File: config.mk
export PLATFORM = asap7
export DESIGN_NAME = mux8_rr_arbiter
export DESIGN_NICKNAME = d
export VERILOG_FILES = /design/src/rtl/mux8_rr_arbiter.sv
export SDC_FILE = /design/constraint.sdc
export NUM_CORES = 1
export LEC_CHECK = 0
export BUFFER_PORTS_ARGS = -buffer_cell BUFx2_ASAP7_75t_R
export CORE_AREA = 1 1 10 14.7
export CORNER = TC
export CTS_BUF_LIST = BUFx8_ASAP7_75t_R
export DETAILED_ROUTE_END_ITERATION = 10
export DIE_AREA = 0 0 11 15.7
export GPL_ROUTABILITY_DRIVEN = 0
export PLACE_DENSITY = 0.61
export SLEW_MARGIN = 40
export SYNTH_ARGS = -nofsm -noshare
export SYNTH_HDL_FRONTEND = slang
export SYNTH_SLANG_ARGS = --single-unit
File: constraint.sdc
# times in ps, capacitances in fF
create_clock -name clk -period 470 [get_ports clk]
set_input_delay 70.5 -clock clk [delete_from_list [all_inputs] [get_ports clk]]
set_output_delay 70.5 -clock clk [all_outputs]
set_load 5 [all_outputs]
File: src/rtl/mux8_rr_arbiter.sv
// rtl/mux8_rr_arbiter.sv - round-robin burst arbiter driving a shared 8:1 bit mux
// Optional: define MUX8_ARB_GAP_EN to insert one dead cycle on every grant release.
module mux8_rr_arbiter #(
  parameter int BURST_LEN = 4,
  parameter int CNT_W     = 8
) (
  input  logic       clk,
  input  logic       rst_n,
  input  logic [7:0] req,
  input  logic [7:0] d,
  output logic [7:0] gnt,
  output logic [2:0] sel,
  output logic       busy,
  output logic       last,
  output logic       out
);

  typedef enum logic [1:0] {IDLE, GRANT, GAP} state_t;

  state_t           state, state_n;
  logic [2:0]       ptr, ptr_n;
  logic [CNT_W-1:0] cnt, cnt_n;
  logic [7:0]       gnt_n;
  logic [2:0]       sel_n;
  logic             busy_n, last_n;
  logic             do_pick, release_now;
  logic [2:0]       base;
  logic [3:0]       pick_r;

  // Cyclic search starting at base; bit 3 flags a hit, bits 2:0 hold the index.
  function automatic logic [3:0] pick(input logic [7:0] r, input logic [2:0] b);
    logic [3:0] res;
    logic [2:0] idx;
    res = 4'd0;
    for (int i = 0; i < 8; i++) begin
      idx = b + 3'(i);
      if (!res[3] && r[idx]) res = {1'b1, idx};
    end
    return res;
  endfunction

  always_comb begin
    state_n     = state;
    ptr_n       = ptr;
    cnt_n       = cnt;
    gnt_n       = gnt;
    sel_n       = sel;
    busy_n      = busy;
    do_pick     = 1'b0;
    base        = ptr;
    release_now = (state == GRANT) && (!req[sel] || (cnt == CNT_W'(BURST_LEN)));

    case (state)
      IDLE: do_pick = 1'b1;
      GRANT: begin
        if (!release_now) begin
          cnt_n = cnt + 1'b1;
        end else begin
          ptr_n = sel + 3'd1;
`ifdef MUX8_ARB_GAP_EN
          state_n = GAP;
          gnt_n   = 8'd0;
          busy_n  = 1'b0;
          cnt_n   = '0;
`else
          // Pick in the same cycle with the advanced pointer: zero-cycle handover.
          base    = sel + 3'd1;
          do_pick = 1'b1;
`endif
        end
      end
`ifdef MUX8_ARB_GAP_EN
      GAP: do_pick = 1'b1;
`endif
      default: state_n = IDLE;
    endcase

    pick_r = pick(req, base);
    if (do_pick) begin
      if (pick_r[3]) begin
        state_n = GRANT;
        gnt_n   = 8'd1 << pick_r[2:0];
        sel_n   = pick_r[2:0];
        busy_n  = 1'b1;
        cnt_n   = CNT_W'(1);
      end else begin
        state_n = IDLE;
        gnt_n   = 8'd0;
        busy_n  = 1'b0;
        cnt_n   = '0;
      end
    end

    last_n = busy_n && (cnt_n == CNT_W'(BURST_LEN));
  end

  always_ff @(posedge clk or negedge rst_n) begin
    if (!rst_n) begin
      state <= IDLE;
      ptr   <= 3'd0;
      cnt   <= '0;
      gnt   <= 8'd0;
      sel   <= 3'd0;
      busy  <= 1'b0;
      last  <= 1'b0;
    end else begin
      state <= state_n;
      ptr   <= ptr_n;
      cnt   <= cnt_n;
      gnt   <= gnt_n;
      sel   <= sel_n;
      busy  <= busy_n;
      last  <= last_n;
    end
  end

  assign out = busy & d[sel];

endmodule

* Word level (Yosys, flattened, before mapping) *
Cells that the tools add are included.

storage, ports and cells
  output and inout bits = 14
  flip-flop bits (word level) = 26
  bits of input ports = 18
  word-level logic and storage cells = 94

cells by class
  shifts and indexed selects = 1
  mux-type cells = 42
  equal/unequal tests = 4
  reduce and logical (&&, ||, !) cells = 21
  add/sub/neg operators = 9
  $lt $le $gt $ge = 9
  bitwise logic cells = 1

operators with widths
  cell                   count
  $lt A3 B4 Y1 const B   9
  $mux W4                8
  $mux W8                4
  $bmux W1 S3            10
  $eq A8 B3 Y1 const B   2
  $mux W1                15
  $add A3 B3 Y3 const B  4
  $logic_and A1 B1 Y1    9
  $add A8 B1 Y8 const B  1
  $logic_not A1 Y1       8
  $shl A1 B3 Y8 const A  1
  $add A3 B1 Y3 const B  2
  $add A3 B2 Y3 const B  2
  $mux W3                2
  $mux W2                2
  $eq A2 B1 Y1 const B   1
  $logic_not A2 Y1       1
  $ne A2 B1 Y1 const B   1
  $pmux W1 S2            1
  $reduce_and A2 Y1      1
  $reduce_or A2 Y1       1
  $and A1 B1 Y1          1
  $logic_or A1 B1 Y1     1

* Logic depth before layout (Yosys ltp) *
Gate-level depths: netlist of the first run.

  word-level depth = 35
  depth in mapped cells = 16
  gate-level depth less buffers = 13

* Worst setup path before layout of the first run *
OpenSTA, ideal clock, no wires.

  kind = reg2reg
  from = reg sel[2]
  to = reg gnt[3]
  data arrival time = 508.2 ps
  library setup time = 22.5 ps
  buffers on the path = 1
  cell stages (with the launch flop) = 14
  clock period less this slack = 530.7 ps
  setup slack = -60.7 ps
  required time = 447.5 ps
  cell sequence = DFFASRHQNx1 > INVx1 > NAND2x1 > OAI21x1 > BUFx6f > AND2x4 > AO221x1 > OR4x2 > AND3x1 > OR4x1 > OR3x1 > AOI211x1 > AO211x2 > AO32x1

between the ends
  word-level cells in the longest chain between the ends = 33
  elaborated cells on any way between the ends = 57
  those cells by class = add/sub: 8; shift: 1; mux: 31; reduce/logical: 17

RTL lines
  item                                                    line  source
  from (decl)                                             12    output logic [2:0] sel,
  from (signal assigned)                                  111   sel <= sel_n;
  branches (longest 33 deep; another with $add A3 B1 Y3)  -
  to (signal assigned)                                    110   gnt <= gnt_n;
  to (decl)                                               11    output logic [7:0] gnt,

Parallel ways; which one is timed is not known. The select of a mux whose other input is x is not followed.
A chain may end at the register's enable or synchronous reset.

* Worst setup path after layout of the first run *
  from = reg sel[1]
  to = reg gnt[2]

The elaborated chain is that of the path after synthesis.

==> results of run 1 <==
-- timing repair --
action / 4_1_cts / 5_1_grt
cloned: 0 / 0
gates resized for setup: 23 / 1
endpoints found under the setup margin: 13 / 14
setup buffers: 12 / 1
pin swaps: 25 / 11
-- critical path, stage by stage (launching register included) --
cell	delay, ps
DFFASRHQNx1	70
AND2x2	29
OA211x2	35
AO211x2	35
OA211x2	36
AO21x2	33
BUFx6f	24
BUFx3	20
OR4x1	37
AO21x1	29
AOI221x1	28
AND5x1	46
OA22x2	27
AO211x2	30
AO32x1	26
-- registers in the layout, summed over array words and instances (netlist names) --
signal,flops
busy,1
cnt,8
gnt,8
last,1
ptr,3
sel,3
state,1
-- kinds of logic after synthesis --
group / after synthesis / synth area share (%)
and+or+nand+nor: 150 / 35.2
xor gates and xnor gates: 5 / 1.94
AOI/OAI and AO/OA: 114 / 32.1
DFF: 25 / 22.9
buffers and inverters: 43 / 7.81
other: 1 / 0.106
-- layout make-up --
type	count	area (um^2)
Clock inverter	1	0.0875
Fill cell	656	64.6
Tap cell	100	2.92
Clock buffer	3	0.525
Inverter	25	1.27
Timing Repair Buffer	130	11.8
Multi-Input combinational cell	269	29.3
Sequential cell	25	9.48
Tie cell	25	1.09
-- per-layer routing --
| metal | GRT usage [%] | wire length (um) | up-vias |
|---|---|---|---|
| M1 | - | - | 1510 |
| M2 | 13.3 | 340 | 2131 |
| M3 | 19.0 | 628 | 131 |
| M4 | 0.904 | 38 | 31 |
| M5 | 1.98 | 36 | 0 |
| M6 | 0 | 0 | 0 |
| M7 | 0 | 0 | - |
-- per-stage QoR --
stage               TNS [ps]  std cells  hold WS (ps)  worst slack [ps]  cell area [um^2]
floorplan               -492        362          49.3             -50.0              42.6
global placement        -751        562          56.2             -67.9              53.7
detailed placement      -775        562          56.6             -70.9              53.7
CTS                     -626        577          39.2             -57.1              56.3
global route            -843        578          39.6             -71.3              56.5
finish                  -648        578          37.2             -57.0              56.5
-- final timing paths --
kind / to / slack (ps) / from / cells after the start
max in group asynchronous: gnt[0]$_DFFE_PN0P_ / 404 / rst_n / 1
worst min register to register: busy$_DFF_PN0_ / 56 / busy$_DFF_PN0_ / 1
worst max-delay path: gnt[2]$_DFFE_PN0P_ / -57 / sel[1]$_DFFE_PN0P_ / 14
worst max register to register: gnt[2]$_DFFE_PN0P_ / -57 / sel[1]$_DFFE_PN0P_ / 14
min in group clk: busy$_DFF_PN0_ / 56 / busy$_DFF_PN0_ / 1
worst min-delay path: cnt[3]$_DFF_PN0_ / 37 / rst_n / 1
-- synth_stat cells, types with 7 or more instances --
master and count:
OR3x1 14, DFFASRHQNx1 25, AOI21x1 7, NOR2x1 9, OA21x2 18, BUFx2 8
AND4x1 7, AND3x1 15, AND2x2 40, AO221x1 8, OAI21x1 8, OA211x2 12
OR2x2 9, INVx1 21, AO21x1 32, NAND2x1 22, AO32x1 10, OR4x1 15
==> reports/summary.log, run 1 <==
INFO  detailed_routing via_count=3803
INFO  layout         mostFrequentLayoutCell=BUFx3
INFO  clock_network  tritoncts=done
INFO  synthesis      synth.top_cell.area_share=22.9%
INFO  global_routing vias_in_the_first_global_route=3672
INFO  clock_network  htree_num_levels=1
INFO  detailed_routing antenna_left=0
INFO  detailed_routing drt_first_iter_violations=108
INFO  worst_hold_path min-delay-path-class=in2async
INFO  clock_network  clock_pin_slew_on_the_worst_setup_and_hold_paths=19ps
INFO  synthesis      synth_sequential_area_ratio=22.9%
INFO  clock_network  worst_skew_pair.late_latency=47ps
INFO  worst_setup_path worst-endpoint-arrival=556ps
INFO  place          detailed_place_hpwl=874um
INFO  outcome        violations=negative setup slack
INFO  sta            worstMarginPinSlew=113ps
INFO  global_routing grt_util_all_layers=7.43%
INFO  worst_setup_path critical_path_class=reg2reg
INFO  global_routing grt_max_degree=26
INFO  synthesis      postSynthRegisterBits=25
INFO  place          numPortBuffers=31
INFO  sta            period_needed=527ps
INFO  outcome        status=complete, but fails checks
INFO  layout         most-common-layout-cells=BUFx3 (82), AND2x2 (40), BUFx2 (31), AO21x1 (28)
INFO  synthesis      synthCells=338
INFO  synthesis      netlist_top_cells_area=DFFASRHQNx1 (23%), AND2x2 (8.4%), AO21x1 (6.8%)
INFO  worst_setup_path crit_path_start_kind=flop
INFO  sta            worst_clock_skew=2.52ps
INFO  detailed_routing detailedRoute.firstPassIterationCount=4
INFO  floorplanning  core=121um^2
INFO  clock_network  cts_hold_repair.buffers=0
INFO  run            maxcap_viol_count=0
INFO  detailed_routing drc=0
INFO  floorplanning  io-pin-count=32
INFO  layout         antenna_cells=0
INFO  floorplanning  fp.dieW=11um
INFO  layout         fraction_of_layout_cells_with_a_size_suffix_above_1=51.0%
INFO  synthesis      postSynth.topFlopCell=DFFASRHQNx1
INFO  layout         layout.core_utilization=46.7%
INFO  worst_setup_path required=499ps
INFO  sta            worst_slew_margin_rel=64.8%
INFO  clock_network  clockBufferDepth=2
INFO  sta            finalSetupViolCount=13
INFO  sta            timing.final.crit_share=112%
INFO  synthesis      yosysWarnings=1
INFO  clock_network  cts_num_sinks=25
INFO  synthesis      syn-cell-area=41.4um^2
INFO  synthesis      asyncSetResetFlopFracSynth=100%
INFO  clock_network  numCtsBuffers=3
INFO  synthesis      yosysUniqueCellTypes=43
INFO  layout         area_growth_syn_to_layout=36.2%
INFO  floorplanning  die_y=15.7um
INFO  sta            final_hold_viols=0
INFO  floorplanning  rows=50
INFO  sta            max_clock_freq=1.90GHz
INFO  global_routing overflow=0
INFO  worst_setup_path critical_path.endpoint_type=flop
INFO  sta            rsz0062_at_grt=yes
INFO  detailed_routing wirelength=1.04mm
INFO  worst_setup_path critPathMaxFanout=7
INFO  layout         final_nets=497
INFO  sta            timing_max_transition_violations_final=0
INFO  clock_network  root_buffer=BUFx8
INFO  floorplanning  die_area=173um^2
INFO  sta            final_critical_path_setup_slack=-57.0ps
INFO  floorplanning  initial_utilization=34.2%
INFO  global_routing grt_pass1_wl=1.71mm
INFO  detailed_routing drt-wirelength-per-cell=1.81um
INFO  synthesis      synth_top_cell_by_area=DFFASRHQNx1
INFO  detailed_routing via_per_inst=6.58
INFO  synthesis      avgSynthCellArea=0.123um^2
Power of run 1 is not shown: default switching activity piles up to over one toggle a cycle in this logic, so the estimate is an artifact.
==> run 2: changes to the inputs <==
--- a/config.mk
+++ b/config.mk
@@ -5,12 +5,13 @@
 export SDC_FILE = /design/constraint.sdc
 export NUM_CORES = 1
 export LEC_CHECK = 0
+export ABC_AREA = 1
 export BUFFER_PORTS_ARGS = -buffer_cell BUFx2_ASAP7_75t_R
-export CORE_AREA = 1 1 10 14.7
+export CORE_AREA = 1 1 10.1 14.8
 export CORNER = TC
 export CTS_BUF_LIST = BUFx8_ASAP7_75t_R
 export DETAILED_ROUTE_END_ITERATION = 10
-export DIE_AREA = 0 0 11 15.7
+export DIE_AREA = 0 0 11.1 15.8
 export GPL_ROUTABILITY_DRIVEN = 0
 export PLACE_DENSITY = 0.61
 export SLEW_MARGIN = 40
==> run 2 against run 1 <==
Synthesized cell count rose by 6.8%; highest routed layer unchanged; utilization rose by 3.1 points; the flow still finishes with violations (negative setup slack); largest cell class unchanged; first-iteration DRC count fell by 64%; setup slack got worse by 20 ps; maximum frequency decreased by 3.6%; critical endpoint is now sel[1]$_DFFE_PN0P_; critical path depth rose by 9.
==> reports/summary.log, run 2 <==
INFO  worst_setup_path critical_path_depth=23
INFO  clock_network  cts_num_sinks=25
INFO  worst_setup_path regToRegSetupSlack=-77ps
INFO  sta            period_needed=547ps
INFO  place          numPortBuffers=31
INFO  worst_setup_path critPathBufInv=7
INFO  global_routing grt_pass1_wl=1.66mm
INFO  clock_network  worst_skew_pair.late_latency=47ps
INFO  detailed_routing via_per_inst=5.71
INFO  clock_network  htree_num_levels=1
INFO  worst_setup_path critPathMaxFanout=5
INFO  sta            timing_max_transition_violations_final=0
INFO  synthesis      yosysWarnings=1
INFO  worst_setup_path required=512ps
INFO  worst_setup_path critical_path.reg2reg.startpoint=sel[0]$_DFFE_PN0P_
INFO  layout         fraction_of_layout_cells_with_a_size_suffix_above_1=40.6%
INFO  global_routing overflow=0
INFO  clock_network  tritoncts=done
INFO  layout         antenna_cells=0
INFO  synthesis      netlist_top_cells_area=DFFASRHQNx1 (22%), NAND2x1 (14%), OAI21x1 (13%)
INFO  worst_setup_path cpMaxStageDelayCell=DFFASRHQNx1
INFO  sta            worstMarginPinSlew=113ps
INFO  synthesis      synth_top_cell_by_area=DFFASRHQNx1
INFO  detailed_routing detailedRoute.firstPassIterationCount=2
INFO  sta            worst_clock_skew=2.32ps
INFO  sta            final_hold_viols=0
INFO  detailed_routing m3RoutedLength=638um
INFO  floorplanning  fp.dieW=11.1um
INFO  sta            worst_slew_margin_rel=64.6%
INFO  detailed_routing antenna_left=0
INFO  synthesis      postSynthRegisterBits=25
INFO  layout         mostFrequentLayoutCell=BUFx3
INFO  sta            timing.final.crit_share=116%
INFO  worst_setup_path critical_path.endpoint_type=flop
INFO  synthesis      syn-cell-area=42.3um^2
INFO  detailed_routing via_count=3583
INFO  outcome        status=complete, but fails checks
INFO  floorplanning  core=122um^2
INFO  synthesis      synthTopCellsByCount=NAND2x1 (68), INVx1 (51), OAI21x1 (48), AOI21x1 (39), NOR2x1 (38)
INFO  synthesis      synth.top_cell.area_share=22.4%
INFO  detailed_routing wirelength=1.02mm
INFO  floorplanning  initial_utilization=34.5%
INFO  worst_setup_path worstRegToRegCells=23
INFO  worst_hold_path min-delay-path-class=in2async
INFO  detailed_routing drc=0
INFO  layout         area_growth_syn_to_layout=43.9%
INFO  sta            rsz0062_at_grt=yes
INFO  detailed_routing maxUsedRoutingLayer=M5
INFO  sta            max_clock_freq=1.83GHz
INFO  global_routing vias_in_the_first_global_route=3565
INFO  layout         top_regs=cnt (8), gnt (8)
INFO  detailed_routing drt_first_iter_violations=39
INFO  synthesis      yosysUniqueCellTypes=32
INFO  outcome        violations=negative setup slack
INFO  layout         final_nets=546
INFO  floorplanning  die_area=175um^2
INFO  floorplanning  io-pin-count=32
INFO  clock_network  clock_pin_slew_on_the_worst_setup_and_hold_paths=20ps
INFO  synthesis      yosys.cell_count.top_type=NAND2x1
INFO  worst_setup_path critical_path_class=reg2reg
INFO  synthesis      postSynth.topFlopCell=DFFASRHQNx1
INFO  sta            finalSetupViolCount=15
INFO  synthesis      synthCells=361
INFO  place          detailed_place_hpwl=875um
INFO  layout         layout.core_utilization=49.7%
INFO  worst_setup_path critPathMaxStageDelay=66ps
INFO  global_routing grt_max_degree=26
INFO  clock_network  numCtsBuffers=3
INFO  clock_network  clockBufferDepth=2
INFO  worst_setup_path worst-endpoint-arrival=589ps
INFO  synthesis      synth_sequential_area_ratio=22.4%
INFO  floorplanning  rows=50
INFO  worst_setup_path timing.rr.end=sel[1]$_DFFE_PN0P_
INFO  worst_setup_path cpMostUsedCell=NAND2x1
INFO  floorplanning  die_y=15.8um
INFO  detailed_routing wl_m4=34um
INFO  worst_setup_path crit_path_start_kind=flop
INFO  detailed_routing drt-wirelength-per-cell=1.63um
INFO  layout         most-common-layout-cells=BUFx3 (94), NAND2x1 (65), OAI21x1 (48), INVx1 (44), AOI21x1 (39)
INFO  worst_setup_path critical-path-top-delay-family=simple AND/OR/NAND/NOR gates
INFO  worst_setup_path cp_cell_sequence=BUFx6f > OA21x2 > NAND2x2 > INVx2 > NOR2x1 > OAI21x1 > BUFx6f > NOR2x2 > NOR2x2 > XOR2x2 > BUFx3 > NAND2x1 > NAND2x1 > NAND2x1 > INVx1 > NOR2x1 > BUFx3 > NAND3x2 > NOR3x1 > AOI21x1 > BUFx3 > NAND2x1 > AO21x1
INFO  clock_network  root_buffer=BUFx8
INFO  synthesis      asyncSetResetFlopFracSynth=100%
INFO  run            maxcap_viol_count=0
INFO  sta            final_critical_path_setup_slack=-76.7ps
INFO  detailed_routing detail_route.wirelength.m2=299um
INFO  global_routing grt_util_all_layers=7.36%
INFO  synthesis      avgSynthCellArea=0.117um^2
## run 2: stage by stage
| step | TNS, ps | setup WS [ps] | hold WS [ps] | cells | cell area (um^2) |
|---|---|---|---|---|---|
| floorplan | -1196 | -92.0 | 49.3 | 385 | 43.6 |
| CTS | -998 | -75.1 | 38.0 | 618 | 59.8 |
| global placement | -1312 | -98.2 | 71.7 | 596 | 56.0 |
| detailed placement | -1419 | -107 | 72.8 | 596 | 56.0 |
| finish | -1025 | -76.7 | 34.0 | 627 | 60.9 |
| global route | -1360 | -99.3 | 37.6 | 627 | 60.9 |
## run 2: layer usage
| metal | global-route usage [%] | up-vias |
|---|---|---|
| M1 | - | 1467 |
| M2 | 12.6 | 1950 |
| M3 | 19.1 | 126 |
| M4 | 0.437 | 40 |
| M5 | 2.67 | 0 |
| M6 | 0 | 0 |
| M7 | 0 | - |
## run 2: how the worst max path moves through the flow
stage,from,to
after floorplan,sel[0]$_DFFE_PN0P_,gnt[5]$_DFFE_PN0P_
after CTS,sel[0]$_DFFE_PN0P_,gnt[2]$_DFFE_PN0P_
final,sel[0]$_DFFE_PN0P_,sel[1]$_DFFE_PN0P_
after detailed placement,sel[0]$_DFFE_PN0P_,gnt[5]$_DFFE_PN0P_
after global placement,sel[0]$_DFFE_PN0P_,sel[0]$_DFFE_PN0P_
after global routing,sel[0]$_DFFE_PN0P_,gnt[6]$_DFFE_PN0P_
## run 2: logic make-up (layout without fill, tap and decap cells)
group	after synthesis	in the layout	synth area share, %
AOI/OAI and AO/OA	107	107	28.9
xor gates and xnor gates	10	10	3.82
buffers and inverters	66	208	8.72
DFF	25	25	22.4
other	1	25	0.103
and+or+nand+nor	152	152	36.1
## run 2: timing repair
action / CTS / global route
endpoints found under the setup margin: 15 / 15
hold buffers: 0 / 0
gates resized for setup: 27 / 10
setup buffers: 17 / 9
cloned: 1 / 0
pin swaps: 30 / 24
## run 2: worst reg2reg max path, delay by kind of cell, from the launching register on
family,cells,stage delay [ps]
AO/OA/AOI/OAI,4,97
XOR/XNOR,1,49
buffers and inverters,7,149
flip-flops,1,66
AND/OR/NAND/NOR,11,181
## run 2: cell type report
| type | count | area [um^2] |
|---|---|---|
| clock buffer | 3 | 0.525 |
| fill | 656 | 61.6 |
| multi-input combinational | 269 | 30.2 |
| timing repair buffer | 148 | 13.8 |
| tap | 100 | 2.92 |
| tie | 25 | 1.09 |
| sequential | 25 | 9.48 |
| inverter | 56 | 2.77 |
| clock inverter | 1 | 0.0875 |
Power of run 2 is left out for the same reason.
==> run 3: changes to the inputs <==
--- a/config.mk
+++ b/config.mk
@@ -13,6 +13,7 @@
 export DETAILED_ROUTE_END_ITERATION = 10
 export DIE_AREA = 0 0 11.1 15.8
 export GPL_ROUTABILITY_DRIVEN = 0
+export GPL_TIMING_DRIVEN = 0
 export PLACE_DENSITY = 0.61
 export SLEW_MARGIN = 40
 export SYNTH_ARGS = -nofsm -noshare
==> run 3 against run 2 <==
The run still ends with negative setup slack unresolved; sequential share of layout area up 1.1 points; non-clock buffer count down 49; clock skew down 0.16 ps; utilization down 3.2 points; design area down 6.5%; die area unchanged; critical path depth down 1; critical path type unchanged.
==> reports/summary.log, run 3 (synthesis gave the netlist of run 2 again) <==
INFO  sta            max_clock_freq=1.81GHz
INFO  clock_network  root_buffer=BUFx8
INFO  detailed_routing via_count=3318
INFO  sta            final_hold_viols=0
INFO  floorplanning  die_area=175um^2
INFO  sta            timing_max_transition_violations_final=0
INFO  global_routing grt_util_all_layers=6.78%
INFO  layout         seqCellArea=9.48um^2
INFO  floorplanning  die_y=15.8um
INFO  layout         antenna_cells=0
INFO  layout         mostFrequentLayoutCell=NAND2x1
INFO  detailed_routing detailedRoute.firstPassIterationCount=3
INFO  run            maxcap_viol_count=0
INFO  sta            hold_slack=36.6ps
INFO  worst_setup_path critPathMaxFanout=8
INFO  sta            period_needed=552ps
INFO  floorplanning  io-pin-count=32
INFO  global_routing grt_pass1_wl=1.52mm
INFO  layout         multiInputGateArea=30.7um^2
INFO  sta            rsz0062_at_grt=yes
INFO  sta            worst_clock_skew=2.16ps
INFO  clock_network  numCtsBuffers=3
INFO  place          numPortBuffers=30
INFO  sta            finalSetupViolCount=15
INFO  clock_network  tritoncts=done
INFO  worst_setup_path cpMostUsedCell=OAI21x1
INFO  worst_setup_path required=498ps
INFO  layout         fraction_of_layout_cells_with_a_size_suffix_above_1=35.3%
INFO  layout         layout.core_utilization=46.5%
INFO  sta            worst_slew_margin_rel=65.0%
INFO  layout         layout.filler_cells=644
INFO  global_routing vias_in_the_first_global_route=3281
INFO  place          preCtsSetupSlack=-158ps
INFO  floorplanning  rows=50
INFO  place          detailed_place_hpwl=736um
INFO  floorplanning  initial_utilization=34.5%
INFO  detailed_routing wirelength=927um
INFO  worst_setup_path cp_cell_sequence=BUFx6f > BUFx3 > OAI21x1 > NOR2x1 > INVx1 > AOI21x1 > OAI21x1 > AOI21x1 > BUFx6f > BUFx6f > OAI21x1 > OAI21x1 > NAND2x1 > NAND2x1 > NOR2x1 > NOR2x1 > NAND3x2 > NOR3x2 > AND3x4 > NOR2x2 > NAND3x2 > OAI21x1
INFO  floorplanning  fp.dieW=11.1um
INFO  worst_setup_path cpMaxStageDelayCell=DFFASRHQNx1
INFO  floorplanning  core=122um^2
INFO  sta            final_critical_path_setup_slack=-81.5ps
INFO  clock_network  htree_num_levels=1
INFO  sta            timing.final.crit_share=117%
INFO  worst_setup_path crit_path_start_kind=flop
INFO  sta            worstMarginPinSlew=112ps
INFO  clock_network  cts_hold_repair.buffers=0
INFO  detailed_routing drc=0
INFO  clock_network  clock_pin_slew_on_the_worst_setup_and_hold_paths=18ps
INFO  layout         most-common-layout-cells=NAND2x1 (58), OAI21x1 (48), BUFx3 (47), INVx1 (44), AOI21x1 (39)
INFO  clock_network  clockBufferDepth=2
INFO  layout         area_growth_syn_to_layout=34.6%
INFO  layout         final_nets=498
INFO  worst_setup_path critPathBufInv=5
INFO  outcome        violations=negative setup slack
INFO  outcome        status=complete, but fails checks
INFO  worst_setup_path critPathMaxStageDelay=62ps
INFO  global_routing overflow=0
INFO  detailed_routing via_per_inst=5.73
INFO  detailed_routing antenna_left=0
INFO  worst_setup_path critical-path-top-delay-family=simple AND/OR/NAND/NOR gates
INFO  global_routing grt_max_degree=26
INFO  layout         top_regs=cnt (8), gnt (8)
INFO  worst_setup_path critical_path.endpoint_type=flop
INFO  detailed_routing drt-wirelength-per-cell=1.60um
INFO  clock_network  cts_num_sinks=25
INFO  clock_network  worst_skew_pair.late_latency=47ps
INFO  detailed_routing drt_first_iter_violations=34
INFO  worst_hold_path min-delay-path-class=in2async
INFO  worst_setup_path worst-endpoint-arrival=580ps
INFO  worst_setup_path critical_path_class=reg2reg
-- run 3: through the flow --
step	TNS [ps]	std cells	instance area, um^2
2_1_floorplan	-1196	385	43.6
3_3_place_gp	-2064	515	48.7
3_5_place_dp	-2125	515	48.7
4_1_cts	-1211	570	55.8
5_1_grt	-1444	579	56.9
6_report	-1121	579	56.9
-- run 3: repair_timing --
action                                  4_1_cts  5_1_grt
setup buffers                                50        9
pin swaps                                    36       28
endpoints found under the setup margin       15       15
gates resized for setup                      26        8
gates cloned                                  1        0
-- run 3: path summary, 6_finish.rpt --
kind | start | endpoint | slack [ps] | depth (start not counted)
setup / recovery | sel[0]$_DFFE_PN0P_ | gnt[1]$_DFFE_PN0P_ | -82 | 22
hold / removal | rst_n | gnt[2]$_DFFE_PN0P_ | 37 | 1
setup reg to reg | sel[0]$_DFFE_PN0P_ | gnt[1]$_DFFE_PN0P_ | -82 | 22
hold reg to reg | gnt[2]$_DFFE_PN0P_ | gnt[2]$_DFFE_PN0P_ | 72 | 3
max in group asynchronous | rst_n | ptr[1]$_DFF_PN0_ | 407 | 1
min in group clk | gnt[2]$_DFFE_PN0P_ | gnt[2]$_DFFE_PN0P_ | 72 | 3
-- run 3: layer usage --
metal	wire length, um	track usage, %	vias to the layer above
M1	-	-	1367
M5	45	2.51	0
M4	23	0.368	38
M2	281	12.0	1821
M3	577	17.2	92
M6	0	0	0
M7	0	0	-
-- run 3: area by class of cell --
class	instances	area share [%]
clock inverters	1	0.102
flip-flops and latches	25	16.6
clock buffers	3	0.922
tie cells	25	1.92
repair buffers	89	14.2
well taps	100	5.12
inverters	56	4.87
plain buffers	10	2.20
multi-input cells	270	54.0
-- run 3: worst reg2reg max path, stage by stage, from the launching register on --
cell and delay [ps]:
DFFASRHQNx1 62, BUFx6f 28, BUFx3 25, OAI21x1 12
NOR2x1 19, INVx1 16, AOI21x1 13, OAI21x1 26
AOI21x1 26, BUFx6f 30, BUFx6f 20, OAI21x1 13
OAI21x1 22, NAND2x1 28, NAND2x1 17, NOR2x1 14
NOR2x1 18, NAND3x2 28, NOR3x2 22, AND3x4 30
NOR2x2 27, NAND3x2 21, OAI21x1 17
Power of run 3 is left out for the same reason.
